--- config.mk ---
export PLATFORM = ihp-sg13g2
export DESIGN_NAME = rst_seq_ctrl
export DESIGN_NICKNAME = d
export VERILOG_FILES = /design/src/rtl/rst_seq_pkg.sv /design/src/rtl/rst_seq_ctrl.sv
export SDC_FILE = /design/constraint.sdc
export NUM_CORES = 1
export LEC_CHECK = 0
export ABC_AREA = 1
export BUFFER_PORTS_ARGS = -buffer_cell sg13g2_buf_2
export CORE_MARGIN = 24
export CORE_UTILIZATION = 50
export DETAILED_ROUTE_END_ITERATION = 6
export HOLD_SLACK_MARGIN = 0.02
export MAX_ROUTING_LAYER = Metal4
export PLACE_DENSITY = 0.71
export SLEW_MARGIN = 20
export SYNTH_ARGS = -nofsm -noshare
export SYNTH_HDL_FRONTEND = slang
export SYNTH_SLANG_ARGS = --single-unit
--- constraint.sdc ---
create_clock -name clk_i -period 1.4 [get_ports clk_i]
set_input_delay 0.07 -clock clk_i [delete_from_list [all_inputs] [get_ports clk_i]]
set_output_delay 0.07 -clock clk_i [all_outputs]
set_load 0.02 [all_outputs]
--- src/rtl/rst_seq_pkg.sv ---
// Shared types and constants for the reset sequencer: FSM states, reset cause codes
// and a small helper used to size the shared cycle counter.
package rst_seq_pkg;

  typedef enum logic [2:0] {
    ST_POR_HOLD,
    ST_REL_BUS,
    ST_REL_PERIPH,
    ST_REL_CORE,
    ST_RUN,
    ST_CORE_HOLD,
    ST_DRAIN,
    ST_PERIPH_HOLD
  } rst_state_e;

  typedef enum logic [1:0] {
    CAUSE_POR        = 2'd0,
    CAUSE_DBG_CORE   = 2'd1,
    CAUSE_DBG_PERIPH = 2'd2,
    CAUSE_SW         = 2'd3
  } rst_cause_e;

  localparam logic [1:0] CAUSE_CODE_POR        = 2'd0;
  localparam logic [1:0] CAUSE_CODE_DBG_CORE   = 2'd1;
  localparam logic [1:0] CAUSE_CODE_DBG_PERIPH = 2'd2;
  localparam logic [1:0] CAUSE_CODE_SW         = 2'd3;

  function automatic int unsigned max3(input int unsigned a, input int unsigned b,
                                       input int unsigned c);
    int unsigned m;
    m = (a > b) ? a : b;
    return (m > c) ? m : c;
  endfunction

endpackage

--- src/rtl/rst_seq_ctrl.sv ---
// Reset sequencer: holds and releases bus, peripheral and core reset domains in order,
// and services debug/software reset requests with a bus drain before peripheral reset.
module rst_seq_ctrl
  import rst_seq_pkg::*;
#(
  parameter int unsigned RST_MIN_CYCLES = 16,
  parameter int unsigned RELEASE_GAP    = 4,
  parameter int unsigned IDLE_TIMEOUT   = 256
) (
  input  logic       clk_i,
  input  logic       rst_i,
  input  logic       dbg_core_rst_req_i,
  input  logic       dbg_periph_rst_req_i,
  input  logic       sw_core_rst_req_i,
  input  logic       bus_idle_i,
  output logic       core_rst_o,
  output logic       periph_rst_o,
  output logic       bus_rst_o,
  output logic       busy_o,
  output logic [1:0] rst_cause_o,
  output logic       drain_to_o
);

  localparam int unsigned CNT_MAX = max3(RST_MIN_CYCLES, RELEASE_GAP, IDLE_TIMEOUT);
  localparam int unsigned CNT_W   = $clog2(CNT_MAX + 1);

  localparam logic [CNT_W-1:0] CNT_SAT   = CNT_W'(CNT_MAX);
  localparam logic [CNT_W-1:0] MIN_LAST  = CNT_W'(RST_MIN_CYCLES - 1);
  localparam logic [CNT_W-1:0] GAP_LAST  = CNT_W'(RELEASE_GAP - 1);
  localparam logic [CNT_W-1:0] IDLE_LAST = CNT_W'(IDLE_TIMEOUT - 1);

  rst_state_e       state_q, state_d;
  rst_cause_e       cause_q, cause_d;
  logic [CNT_W-1:0] cnt_q, cnt_d;
  logic             drain_to_q, drain_to_d;
  logic             core_rst_q, core_rst_d;
  logic             periph_rst_q, periph_rst_d;
  logic             bus_rst_q, bus_rst_d;
  logic             busy_q, busy_d;

  always_comb begin
    state_d    = state_q;
    cause_d    = cause_q;
    drain_to_d = drain_to_q;
    cnt_d      = (cnt_q == CNT_SAT) ? cnt_q : cnt_q + 1'b1;

    unique case (state_q)
      ST_POR_HOLD:   if (cnt_q >= MIN_LAST) state_d = ST_REL_BUS;
      ST_REL_BUS:    if (cnt_q >= GAP_LAST) state_d = ST_REL_PERIPH;
      ST_REL_PERIPH: if (cnt_q >= GAP_LAST) state_d = ST_REL_CORE;
      ST_REL_CORE:   state_d = ST_RUN;
      ST_RUN: begin
        if (dbg_periph_rst_req_i) begin
          state_d = ST_DRAIN;
          cause_d = CAUSE_DBG_PERIPH;
        end else if (dbg_core_rst_req_i) begin
          state_d = ST_CORE_HOLD;
          cause_d = CAUSE_DBG_CORE;
        end else if (sw_core_rst_req_i) begin
          state_d = ST_CORE_HOLD;
          cause_d = CAUSE_SW;
        end
      end
      ST_CORE_HOLD: begin
        // A peripheral request escalates straight to drain so the core never leaves reset
        if (dbg_periph_rst_req_i) begin
          state_d = ST_DRAIN;
          cause_d = CAUSE_DBG_PERIPH;
        end else if (cnt_q >= MIN_LAST && !dbg_core_rst_req_i) begin
          state_d = ST_RUN;
        end
      end
      ST_DRAIN: begin
        if (bus_idle_i) begin
          state_d = ST_PERIPH_HOLD;
        end else if (cnt_q >= IDLE_LAST) begin
          state_d    = ST_PERIPH_HOLD;
          drain_to_d = 1'b1;
        end
      end
      ST_PERIPH_HOLD: if (cnt_q >= MIN_LAST && !dbg_periph_rst_req_i) state_d = ST_REL_BUS;
      default:        state_d = ST_POR_HOLD;
    endcase

    if (state_d != state_q) cnt_d = '0;

    // Outputs are decoded from the next state so they are registered alongside it
    core_rst_d   = 1'b1;
    periph_rst_d = 1'b1;
    bus_rst_d    = 1'b1;
    unique case (state_d)
      ST_REL_BUS:                bus_rst_d = 1'b0;
      ST_REL_PERIPH, ST_CORE_HOLD, ST_DRAIN: begin
        bus_rst_d    = 1'b0;
        periph_rst_d = 1'b0;
      end
      ST_REL_CORE, ST_RUN: begin
        bus_rst_d    = 1'b0;
        periph_rst_d = 1'b0;
        core_rst_d   = 1'b0;
      end
      default: ;
    endcase
    busy_d = (state_d != ST_RUN);
  end

  always_ff @(posedge clk_i) begin
    if (rst_i) begin
      state_q      <= ST_POR_HOLD;
      cause_q      <= CAUSE_POR;
      cnt_q        <= '0;
      drain_to_q   <= 1'b0;
      core_rst_q   <= 1'b1;
      periph_rst_q <= 1'b1;
      bus_rst_q    <= 1'b1;
      busy_q       <= 1'b1;
    end else begin
      state_q      <= state_d;
      cause_q      <= cause_d;
      cnt_q        <= cnt_d;
      drain_to_q   <= drain_to_d;
      core_rst_q   <= core_rst_d;
      periph_rst_q <= periph_rst_d;
      bus_rst_q    <= bus_rst_d;
      busy_q       <= busy_d;
    end
  end

  assign core_rst_o   = core_rst_q;
  assign periph_rst_o = periph_rst_q;
  assign bus_rst_o    = bus_rst_q;
  assign busy_o       = busy_q;
  assign rst_cause_o  = cause_q;
  assign drain_to_o   = drain_to_q;

endmodule

## Word-level counts from Yosys, hierarchy flattened

Index checks and enable logic that the tools add are counted.
Widths: inputs -> output; s select.

| operators by class | value |
|---|---|
| magnitude comparators | 3 |
| bitwise logic cells | 1 |
| muxes and demuxes | 20 |
| add/subtract/negate cells | 1 |
| reductions and logical operators | 12 |
| eq/ne operators | 18 |

Operators with widths:

| kind | number |
|---|---|
| $mux 3 | 11 |
| $pmux 3 s8 | 1 |
| $eq 3x3->1 const B | 7 |
| $eq 3x2->1 const B | 4 |
| $add 9x1->9 const B | 1 |
| $eq 9x9->1 const B | 1 |
| $ge 9x2->1 const B | 1 |
| $ge 9x4->1 const B | 1 |
| $ge 9x8->1 const B | 1 |
| $mux 2 | 4 |
| $eq 3x1->1 const B | 2 |
| $reduce_and 3->1 | 2 |
| $reduce_or 6->1 | 1 |
| $reduce_or 5->1 | 1 |
| $ne 4x4->1 const B | 1 |
| $pmux 2 s2 | 1 |
| $reduce_or 2->1 | 2 |
| $logic_not 3->1 | 1 |
| $mux 1 | 3 |
| $ne 3x3->1 | 1 |
| $ne 3x3->1 const B | 1 |
| $logic_and 1x1->1 | 2 |
| $logic_not 1->1 | 2 |
| $ne 2x2->1 const B | 1 |
| other kinds (2) | 2 |

| storage, ports and cells | value |
|---|---|
| word-level logic and storage cells | 63 |
| input port bits | 6 |
| flip-flop bits (word level) | 19 |
| output and inout bits | 7 |

## Depth between registers and ports, before layout

Gate-level depths: netlist of the first run.

| logic depth | value |
|---|---|
| word-level depth | 8 |
| mapped depth | 12 |
| mapped depth without buffers | 12 |

## Worst setup path after synthesis of the first run

Ideal clock, no wire load.

| path | value |
|---|---|
| kind | register to register |
| start | register cnt_q[0] |
| end | register cnt_q[0] |
| setup time | 132 ps |
| stages on the path, launching flop included | 11 |
| required time | 1268 ps |
| period minus slack after synthesis | 1129 ps |
| arrival time | 997 ps |
| setup slack | 271 ps |
| buffers on the path | 0 |
| cells stage by stage | dfrbpq_1 -> nand2_2 -> nor2_2 -> nand2_2 -> nand2_2 -> nand2_2 -> a21oi_2 -> nand3_1 -> nand2_1 -> nand2_2 -> nor3_1 |

| between the ends | value |
|---|---|
| word-level cells in the longest chain between the ends | 7 |
| elaborated cells between the ends (all ways) | 18 |
| classes of those cells | add/sub: 1; order compare: 3; eq/ne: 2; mux: 9; reduce/logical: 3 |

RTL lines:

| what | line | RTL |
|---|---|---|
| start, declared | rst_seq_ctrl.sv:34 | `logic [CNT_W-1:0] cnt_q, cnt_d;` |
| start signal, assigned | rst_seq_ctrl.sv:120 | `cnt_q <= cnt_d;` |
| $ge 9x4->1 | rst_seq_ctrl.sv:48, rst_seq_ctrl.sv:69, rst_seq_ctrl.sv:81 |  |
| $logic_and 1x1->1 | rst_seq_ctrl.sv:69 | `end else if (cnt_q >= MIN_LAST && !dbg_core_rst_req_i) begin` |
| $mux 3 | rst_seq_ctrl.sv:69 |  |
| $mux 3 | rst_seq_ctrl.sv:66 | `if (dbg_periph_rst_req_i) begin` |
| $pmux 3 s8 | rst_seq_ctrl.sv:47 | `unique case (state_q)` |
| $ne 3x3->1 | rst_seq_ctrl.sv:85 | `if (state_d != state_q) cnt_d = '0;` |
| $reduce_or 2->1 (no source line) | -- |  |

Parallel ways exist; a longest one is shown, timed or not.
A chain may end at the register's enable or synchronous reset.

## Final worst setup path of the first run

| path | value |
|---|---|
| start | register cnt_q[7] |
| end | register cnt_q[1] |

The elaborated chain is that of the path after synthesis.

==> reports/results.ini, run 1 <==
[final_layout]
diodes = 0
layout.nets = 212
fin_util_pct = 67.1
nFillCells = 212
drive_above_1_share_pct = 27.8
syn_to_final_growth_pct = 27.2

[yosys]
ys_seq_area_share_pct = 46.0
synthTopCellsByCount = inv_1, nor2_1, dfrbpq_1
synth_area_leader_cell = dfrbpq_1
yosys.area.top_type_share_pct = 46.0
synth_cell_types = 21
synth_cells = 147
synth_seq_cells = 19
ys_top_cells_by_area = dfrbpq_1, nor2_1, nor3_1
syn_avg_cell_area_um2 = 13.8
syn_area_um2 = 2020
yosysWarnings = 1
yosysMostFrequentCell = inv_1
synthFlopType = dfrbpq_1

[sta]
drv_fanout = 0
fin_crit_sh_pct = 98.1
relSlewSlack_pct = 93.4
setup_viol_count_final = 0
fin_tns_setup_ns = 0
hold_viol = 0
worstMarginPinSlew_ns = 0.166
maxSlewViolCount = 0
finalClockSkew_ns = 0.0131
min_period_ns = 1.37
fmax_mhz = 728

[clocking]
worstSkewPairLatency_ns = 0.20
clockRootBuffer = buf_2
clock_path_buffers = 2
clk_pin_slew_worst_paths_ns = 0.06
cts_sinks = 19
cts_tree = done
cts_buffers = 5
htreeDepth = 2

[floorplanning]
tap_cells = 0
initial_core_util_pct = 52.8
io_pins = 13
core_area_um2 = 3830
die_area_um2 = 12500
row_count = 16
die_y_um = 112
die_x_um = 112

[grt]
grt_usage_pct = 5.92
antenna_found_initial = 0
grt_pass1_wl_mm = 5.80
grt_pass1_vias = 1046
grt_overflow = 0
grt_max_degree = 7

[drt]
post-route-drc-count = 0
wl_metal3_mm = 1.61
wl_metal4_um = 191
wl_metal2_mm = 1.99
routed_wl_mm = 3.79
routed.top_layer = Metal4
vias = 1066
drt_iter0_drc = 80
detail_route.wl_per_cell_um = 18.5
dr.pass1.iters = 4
detail_route.vias_per_cell = 5.20
drtAntennaViolNets = 0

[power_and_ir_drop]
combinationalPowerShare_pct = 5.2
p_per_area_nw_per_um2 = 376
leakage_nw = 87.7
power_mw = 0.966
p_int_mw = 0.817
switchingPower_mw = 0.149
vdd_drop_max_uv = 2640
p_sw_share_pct = 15.4
pwr-share-seq_pct = 75.4
p_clk_share_pct = 19.4

[setup_path]
critPathMaxFanout = 5
crit_path_max_incr_delay_ns = 0.21
cpMaxStageDelayCell = dfrbpq_2
start_kind = flop
arrival_ns = 1.43
crit_chain = nor2_2, buf_1, nand3_1, nor2_1, nand2_1, nand2_1, nor2_2, nand3_1, buf_1, nor2_2, buf_8, nor3_2
crit_top_cell = nor2_2
crit_required_ns = 1.46
cp-end-kind = flop
worstSetupPathType = flop to flop

[hold_path]
min_path_type = input pin to flop

[flow_run]
cap_viol_max_count = 0

[place]
port_buffers = 12
hpwl_mm = 2.72
place.gp.congestion = 0.617

[run_status]
status = complete, no violations

[cell usage in the layout (no fill, tap or decap), drive strengths merged]
cell type	Yosys	final
xnor2	7	7
a21oi	6	6
nor4	1	1
and3	1	1
inv	25	26
a21o	1	1
nand2b	3	3
nor3	16	16
nand2	25	25
nand3b	1	1
nand3	9	9
nor2	27	27
tiehi	1	19
dfrbpq	19	19
nor2b	5	5
buf	0	39
[cell families after synthesis]
kind of cell	synth area share (%)
AND/OR/NAND/NOR	38.2
flip-flops	46.0
XOR/XNOR	5.02
buffers and inverters	6.82
other	0.359
AO/OA/AOI/OAI	3.59
[per-layer routing]
metal | GRT usage (%) | up-vias
Metal5 | - | -
Metal4 | 0 | 0
Metal3 | 7.05 | 38
Metal2 | 10.4 | 458
Metal1 | - | 570
[sequential cells by signal, indices dropped and copies added (netlist names)]
| name | flops |
|---|---|
| rst_cause_o | 2 |
| busy_o | 1 |
| drain_to_o | 1 |
| periph_rst_o | 1 |
| cnt_q | 9 |
| bus_rst_o | 1 |
| core_rst_o | 1 |
| state_q | 3 |
[critical path, delay by kind of cell (launching register included)]
kind                   cells  cell delay [ns]
buffers and inverters      3             0.27
AND/OR/NAND/NOR            9             0.76
flip-flops                 1             0.21
[repair_timing]
item,CTS,global route
hold buffers,0,0
gates resized for setup,2,22
pin swaps,1,8
setup endpoints to repair,5,11
setup buffers,1,16
[power by group through the flow]
stage / Clock [mW] / Combinational (mW) / Sequential [mW]
6_report: 0.187 / 0.0507 / 0.728
5_1_grt: 0.222 / 0.0562 / 0.726
4_1_cts: 0.194 / 0.0382 / 0.726
3_5_place_dp: 0 / 0.0376 / 0.738
3_3_place_gp: 0 / 0.0376 / 0.738
2_1_floorplan: 0 / 0.0258 / 0.737
[area by class of cell]
type	instances	area [µm²]	share of cell area (%)
clock inverters	1	5.44	0.212
inverters	25	138	5.36
multi-input cells	102	1010	39.1
tie cells	19	138	5.36
flip-flops and latches	19	943	36.7
repair buffers	34	298	11.6
clock buffers	5	45.4	1.76
[metrics by stage]
| stage | cells | worst slack (ns) | hold slack, ns | cell area (µm²) |
|---|---|---|---|---|
| after floorplan | 165 | 0.271 | 0.123 | 2150 |
| after global placement | 182 | 0.00318 | 0.251 | 2300 |
| after detailed placement | 182 | -0.0467 | 0.244 | 2300 |
| after CTS | 189 | 0.00975 | 0.0411 | 2360 |
| after global routing | 205 | -0.0873 | 0.0297 | 2570 |
| final | 205 | 0.0259 | 0.0521 | 2570 |
[final timing paths]
path	cells past startpoint	from	to	slack (ns)
max	12	cnt_q[7]$_SDFFE_PP0N_	cnt_q[1]$_SDFFE_PP0N_	0.03
min	2	rst_i	rst_cause_o[0]$_SDFFE_PP0P_	0.05
max reg2reg	12	cnt_q[7]$_SDFFE_PP0N_	cnt_q[1]$_SDFFE_PP0N_	0.03
min reg2reg	2	drain_to_o$_SDFFE_PP0P_	drain_to_o$_SDFFE_PP0P_	0.30
No activity file was read; power rests on OpenSTA's default activity.
==> inputs of run 2 (changes only) <==
--- a/config.mk
+++ b/config.mk
@@ -6,10 +6,12 @@
 export NUM_CORES = 1
 export LEC_CHECK = 0
 export ABC_AREA = 1
+export ABC_CLOCK_PERIOD_IN_PS = 1400
 export BUFFER_PORTS_ARGS = -buffer_cell sg13g2_buf_2
 export CORE_MARGIN = 24
 export CORE_UTILIZATION = 50
 export DETAILED_ROUTE_END_ITERATION = 6
+export GPL_TIMING_DRIVEN = 0
 export HOLD_SLACK_MARGIN = 0.02
 export MAX_ROUTING_LAYER = Metal4
 export PLACE_DENSITY = 0.71
==> reports/results.ini, run 2 (same netlist as run 1, synthesis figures left out) <==
[clocking]
clockRootBuffer = buf_2
ctsHoldBuffers = 0  ; unchanged
worstSkewPairLatency_ns = 0.19  ; about the same
cts_buffers = 5  ; unchanged
cts_sinks = 19  ; unchanged
cts_tree = done
htreeDepth = 2  ; unchanged
clk_pin_slew_worst_paths_ns = 0.06  ; about the same
clock_path_buffers = 2  ; unchanged

[floorplanning]
core_area_um2 = 3830  ; unchanged
die_y_um = 112  ; unchanged
tap_cells = 0  ; unchanged
initial_core_util_pct = 52.8  ; unchanged
io_pins = 13  ; unchanged
die_x_um = 112  ; unchanged
row_count = 16  ; unchanged
die_area_um2 = 12500  ; unchanged

[sta]
worst_slack_ns = 0.102  ; +0.0758 ns
finalClockSkew_ns = 0.00814  ; -0.00500 ns
min_period_ns = 1.30  ; -0.0758 ns
hold_viol = 0  ; unchanged
drv_fanout = 0  ; unchanged
fmax_mhz = 770  ; +5.8%
grt_setup_unrepaired = true
fin_crit_sh_pct = 92.7  ; -5.4 points
setup_viol_count_final = 0  ; unchanged
fin_tns_setup_ns = 0  ; unchanged
relSlewSlack_pct = 93.4  ; about the same
maxSlewViolCount = 0  ; unchanged
worstMarginPinSlew_ns = 0.166  ; -0.000527 ns

[run_status]
status = complete, no violations

[power_and_ir_drop]
leakage_nw = 97.3  ; +11%
p_per_area_nw_per_um2 = 392  ; +4.3%
vdd_drop_max_uv = 4020  ; +52%

[place]
hpwl_mm = 2.60  ; -4.4%
place_inst = 179  ; -1.6%
port_buffers = 12  ; unchanged
place.gp.congestion = 0.606  ; -1.8%
dp_slack_ns = -0.0679  ; -0.0212 ns

[hold_path]
hold_start = rst_i
min_path_type = input pin to flop

[grt]
grt_pass1_wl_mm = 5.59  ; -3.6%
grt_usage_pct = 5.69  ; -0.23 points
grt_max_degree = 9  ; +2
grt_overflow = 0  ; unchanged
antenna_found_initial = 0  ; unchanged
grt_pass1_vias = 1020  ; -2.5%

[final_layout]
final_common_cell = inv_1
drive_above_1_share_pct = 27.1  ; -0.72 points
layout.nets = 199  ; -6.1%
largest_reg_flops = 9  ; unchanged
nFillCells = 206  ; -2.8%
layout_common_cells = inv_1, tiehi, buf_2
top_register = cnt_q
syn_to_final_growth_pct = 20.9
diodes = 0  ; unchanged
final_cell_count_no_fill = 192  ; -6.3%

[drt]
dr.pass1.iters = 4  ; unchanged
wl_metal4_um = 236  ; +24%
vias = 1033  ; -3.1%
wl_metal3_mm = 1.51  ; -6.5%
drt_iter0_drc = 65  ; -19%
routed_wl_mm = 3.41  ; -10%
detail_route.vias_per_cell = 5.38  ; +3.5%
post-route-drc-count = 0  ; unchanged
drtAntennaViolNets = 0  ; unchanged
detail_route.wl_per_cell_um = 17.7  ; -4.0%
wl_metal2_mm = 1.66  ; -16%

[setup_path]
cp-end-kind = flop
worstSetupPathType = flop to flop
r2r-start = cnt_q[0]$_SDFFE_PP0N_
crit_required_ns = 1.47  ; about the same
arrival_ns = 1.37  ; -0.06 ns
start_kind = flop
critPathMaxFanout = 4  ; -1
startpoint = cnt_q[0]$_SDFFE_PP0N_

[flow_run]
cap_viol_max_count = 0  ; unchanged

==> run 2: worst max-delay path, stage by stage (launching register included) <==
cell	delay (ns)
dfrbpq_2	0.22
nand2_2	0.09
buf_1	0.09
nor3_2	0.14
nand2_2	0.11
nand3_1	0.05
nand2_1	0.05
nand3_1	0.09
buf_2	0.11
nor2_1	0.04
nor2b_1	0.07
nand2_1	0.07
nor2b_1	0.05
==> run 2: worst paths after layout <==
path / to / cells after the start / slack [ns]
max: bus_rst_o$_SDFF_PP1_ / 12 / 0.10
max reg2reg: bus_rst_o$_SDFF_PP1_ / 12 / 0.10
min reg2reg: drain_to_o$_SDFFE_PP0P_ / 2 / 0.29
min: rst_cause_o[0]$_SDFFE_PP0P_ / 2 / 0.05
==> run 2: cell type report <==
type / instances / area (µm²) / share of cell area, %
inverter: 25 / 138 / 5.64
clock inverter: 1 / 5.44 / 0.223
multi-input combinational: 102 / 991 / 40.5
sequential: 19 / 943 / 38.6
tie: 19 / 138 / 5.64
clock buffer: 5 / 45.4 / 1.85
timing repair buffer: 21 / 185 / 7.57
==> run 2: metal layers <==
metal,part of all wire (%),track usage (%),vias up
Metal1,-,-,541
Metal4,6.9,0.115,0
Metal2,49,9.90,452
Metal5,0,-,-
Metal3,44,6.72,40
==> run 2: metrics by stage <==
| step | area [µm²] | hold slack (ns) | utilization (%) | power, mW |
|---|---|---|---|---|
| 2_1_floorplan | 2150 | 0.123 | - | 0.763 |
| 3_3_place_gp | 2260 | 0.244 | 59.0 | 0.774 |
| 3_5_place_dp | 2280 | 0.245 | 59.4 | 0.776 |
| 4_1_cts | 2340 | 0.0461 | 60.9 | 0.955 |
| 5_1_grt | 2450 | 0.0408 | 63.8 | 0.994 |
| 6_report | 2450 | 0.0477 | 63.8 | 0.958 |
==> run 2: what timing repair did <==
action	CTS	global route
pin swaps	1	5
resized for setup	0	18
endpoints found under the setup margin	8	11
setup buffers	1	6
==> run 2: power breakdown <==
group | internal, mW | switching (mW) | total, mW
clock network | 0.0731 | 0.113 | 0.186
logic | 0.0170 | 0.0267 | 0.0437
registers | 0.724 | 0.00412 | 0.728
total | 0.814 | 0.143 | 0.958
==> inputs of run 3 (changes only) <==
--- a/config.mk
+++ b/config.mk
@@ -8,13 +8,15 @@
 export ABC_AREA = 1
 export ABC_CLOCK_PERIOD_IN_PS = 1400
 export BUFFER_PORTS_ARGS = -buffer_cell sg13g2_buf_2
+export CELL_PAD_IN_SITES_DETAIL_PLACEMENT = 1
+export CELL_PAD_IN_SITES_GLOBAL_PLACEMENT = 2
 export CORE_MARGIN = 24
-export CORE_UTILIZATION = 50
+export CORE_UTILIZATION = 36
 export DETAILED_ROUTE_END_ITERATION = 6
 export GPL_TIMING_DRIVEN = 0
 export HOLD_SLACK_MARGIN = 0.02
 export MAX_ROUTING_LAYER = Metal4
-export PLACE_DENSITY = 0.71
+export PLACE_DENSITY_LB_ADDON = 0.1
 export SLEW_MARGIN = 20
 export SYNTH_ARGS = -nofsm -noshare
 export SYNTH_HDL_FRONTEND = slang
==> reports/results.ini, run 3 (same netlist as run 1, synthesis figures left out) <==
[run_status]
status = complete, no violations

[hold_path]
whs_path_depth = 2  ; unchanged
min_to = rst_cause_o[0]$_SDFFE_PP0P_
min_path_type = input pin to flop
hold_start = rst_i

[power_and_ir_drop]
vdd_drop_max_uv = 2800  ; -30%
leakage_nw = 167  ; +71%
p_per_area_nw_per_um2 = 404  ; +3.1%
power_mw = 1.04  ; +9.0%

[floorplanning]
tap_cells = 0  ; unchanged
initial_core_util_pct = 37.6  ; -15 points
io_pins = 13  ; unchanged
die_x_um = 123  ; +10%
row_count = 19  ; +3
die_y_um = 123  ; +10%
core_area_um2 = 5380  ; +40%
die_area_um2 = 15100  ; +21%

[grt]
antenna_found_initial = 0  ; unchanged
grt_pass1_wl_mm = 6.17  ; +10%
grt_max_degree = 9  ; unchanged
grt_pass1_vias = 1069  ; +4.8%
grt_usage_pct = 4.99  ; -0.70 points
grt_overflow = 0  ; unchanged

[place]
port_buffers = 12  ; unchanged
dp_slack_ns = -0.165  ; -0.0971 ns
place_inst = 179  ; unchanged
hpwl_mm = 2.98  ; +15%
place.gp.congestion = 0.601  ; -0.87%

[final_layout]
diodes = 0  ; unchanged
layout_common_cells = inv_1, tiehi, nand2_1
nFillCells = 398  ; +93%
multi_input_area_um2 = 1000  ; +1.1%
largest_reg_flops = 9  ; unchanged
final_common_cell = inv_1
final_cell_count_no_fill = 202  ; +5.2%
syn_to_final_growth_pct = 27.8
layout.nets = 209  ; +5.0%
fin_util_pct = 48.1  ; -16 points
top_register = cnt_q
register_area_um2 = 942  ; -0.19%
drive_above_1_share_pct = 27.7  ; +0.64 points

[drt]
drt_iter0_drc = 60  ; -7.7%
dr.pass1.iters = 4  ; unchanged
post-route-drc-count = 0  ; unchanged
detail_route.vias_per_cell = 4.86  ; -9.6%
routed_wl_mm = 3.94  ; +16%
drtAntennaViolNets = 0  ; unchanged
vias = 982  ; -4.9%
detail_route.wl_per_cell_um = 19.5  ; +9.9%

[sta]
relSlewSlack_pct = 93.0  ; -0.41 points
finalClockSkew_ns = 0.00517  ; -0.00296 ns
maxSlewViolCount = 0  ; unchanged
worstMarginPinSlew_ns = 0.176  ; +0.0103 ns
hold_viol = 0  ; unchanged
worst_slack_ns = 0.0976  ; -0.00414 ns
fmax_mhz = 768  ; -0.32%
drv_fanout = 0  ; unchanged
fin_crit_sh_pct = 93.0  ; +0.30 points
min_period_ns = 1.30  ; +0.00414 ns
setup_viol_count_final = 0  ; unchanged
grt_setup_unrepaired = true
fin_tns_setup_ns = 0  ; unchanged

[clocking]
ctsHoldBuffers = 0  ; unchanged
clockRootBuffer = buf_4
cts_buffers = 5  ; unchanged
cts_tree = done
htreeDepth = 2  ; unchanged
worstSkewPairLatency_ns = 0.19  ; about the same
clock_path_buffers = 2  ; unchanged
cts_sinks = 19  ; unchanged
clk_pin_slew_worst_paths_ns = 0.04  ; -0.02 ns

[setup_path]
arrival_ns = 1.36  ; about the same
cp_num_buf_inv = 3  ; +1
r2r-end = cnt_q[2]$_SDFFE_PP0N_
r2r-start = cnt_q[0]$_SDFFE_PP0N_
cpMaxStageDelayCell = dfrbpq_2
critPathMaxFanout = 8  ; +4
cp_top_family = simple AND/OR/NAND/NOR gates
worstSetupPathType = flop to flop
crit_chain = nand2_2, buf_8, nor3_2, nand2_2, nand3_1, nand2_1, nand3_1, buf_1, nor2_2, buf_4, nor3_1
crit_path_max_incr_delay_ns = 0.21  ; about the same
crit_required_ns = 1.46  ; about the same
cp-end-kind = flop
rr_worst_depth = 11  ; -1
start_kind = flop
r2r_slack_ns = 0.1  ; about the same

[flow_run]
cap_viol_max_count = 0  ; unchanged

[run 3: cell types whose count changed in the layout (fill, tap and decap cells not counted), sizes merged]
cell  delta
buf     +10
[run 3: timing repair]
action,CTS,global route
setup buffers,2,15
setup endpoints to repair,10,12
pin swaps,1,9
gates resized for setup,3,21
[run 3: worst max-delay path by stage]
stage	start	end	slack, ns	cells past startpoint
3_5_place_dp	cnt_q[0]$_SDFFE_PP0N_	cnt_q[3]$_SDFFE_PP0N_	-0.17	11
5_1_grt	cnt_q[0]$_SDFFE_PP0N_	bus_rst_o$_SDFF_PP1_	-0.06	12
6_report	cnt_q[0]$_SDFFE_PP0N_	cnt_q[2]$_SDFFE_PP0N_	0.1	11
2_1_floorplan	cnt_q[0]$_SDFFE_PP0N_	cnt_q[0]$_SDFFE_PP0N_	0.27	10
3_3_place_gp	cnt_q[0]$_SDFFE_PP0N_	cnt_q[0]$_SDFFE_PP0N_	-0.04	9
4_1_cts	cnt_q[0]$_SDFFE_PP0N_	cnt_q[3]$_SDFFE_PP0N_	0.01	11
[run 3: cell type report]
class	count	area share, %
Multi-Input combinational cell	102	38.7
Sequential cell	19	36.4
Timing Repair Buffer	31	11.2
Tie cell	19	5.33
Inverter	25	5.33
Clock buffer	5	2.81
Clock inverter	1	0.211
[run 3: routing by layer]
metal	vias up	wire length [µm]	track usage (%)	share of wire, %
Metal2	420	2160	8.25	55
Metal5	-	0	-	0
Metal1	562	-	-	-
Metal4	0	0	0	0
Metal3	0	1780	6.31	45
[run 3: through the flow]
stage | instance area, µm² | hold WS (ns)
2_1_floorplan | 2150 | 0.123
3_3_place_gp | 2260 | 0.252
3_5_place_dp | 2280 | 0.254
4_1_cts | 2380 | 0.0529
5_1_grt | 2590 | 0.0681
6_report | 2590 | 0.0573
[run 3: where the power goes]
part,internal (mW),total (mW),switching (mW)
registers,0.727,0.732,0.00492
clock network,0.133,0.261,0.127
logic,0.0220,0.0509,0.0289
total,0.883,1.04,0.161
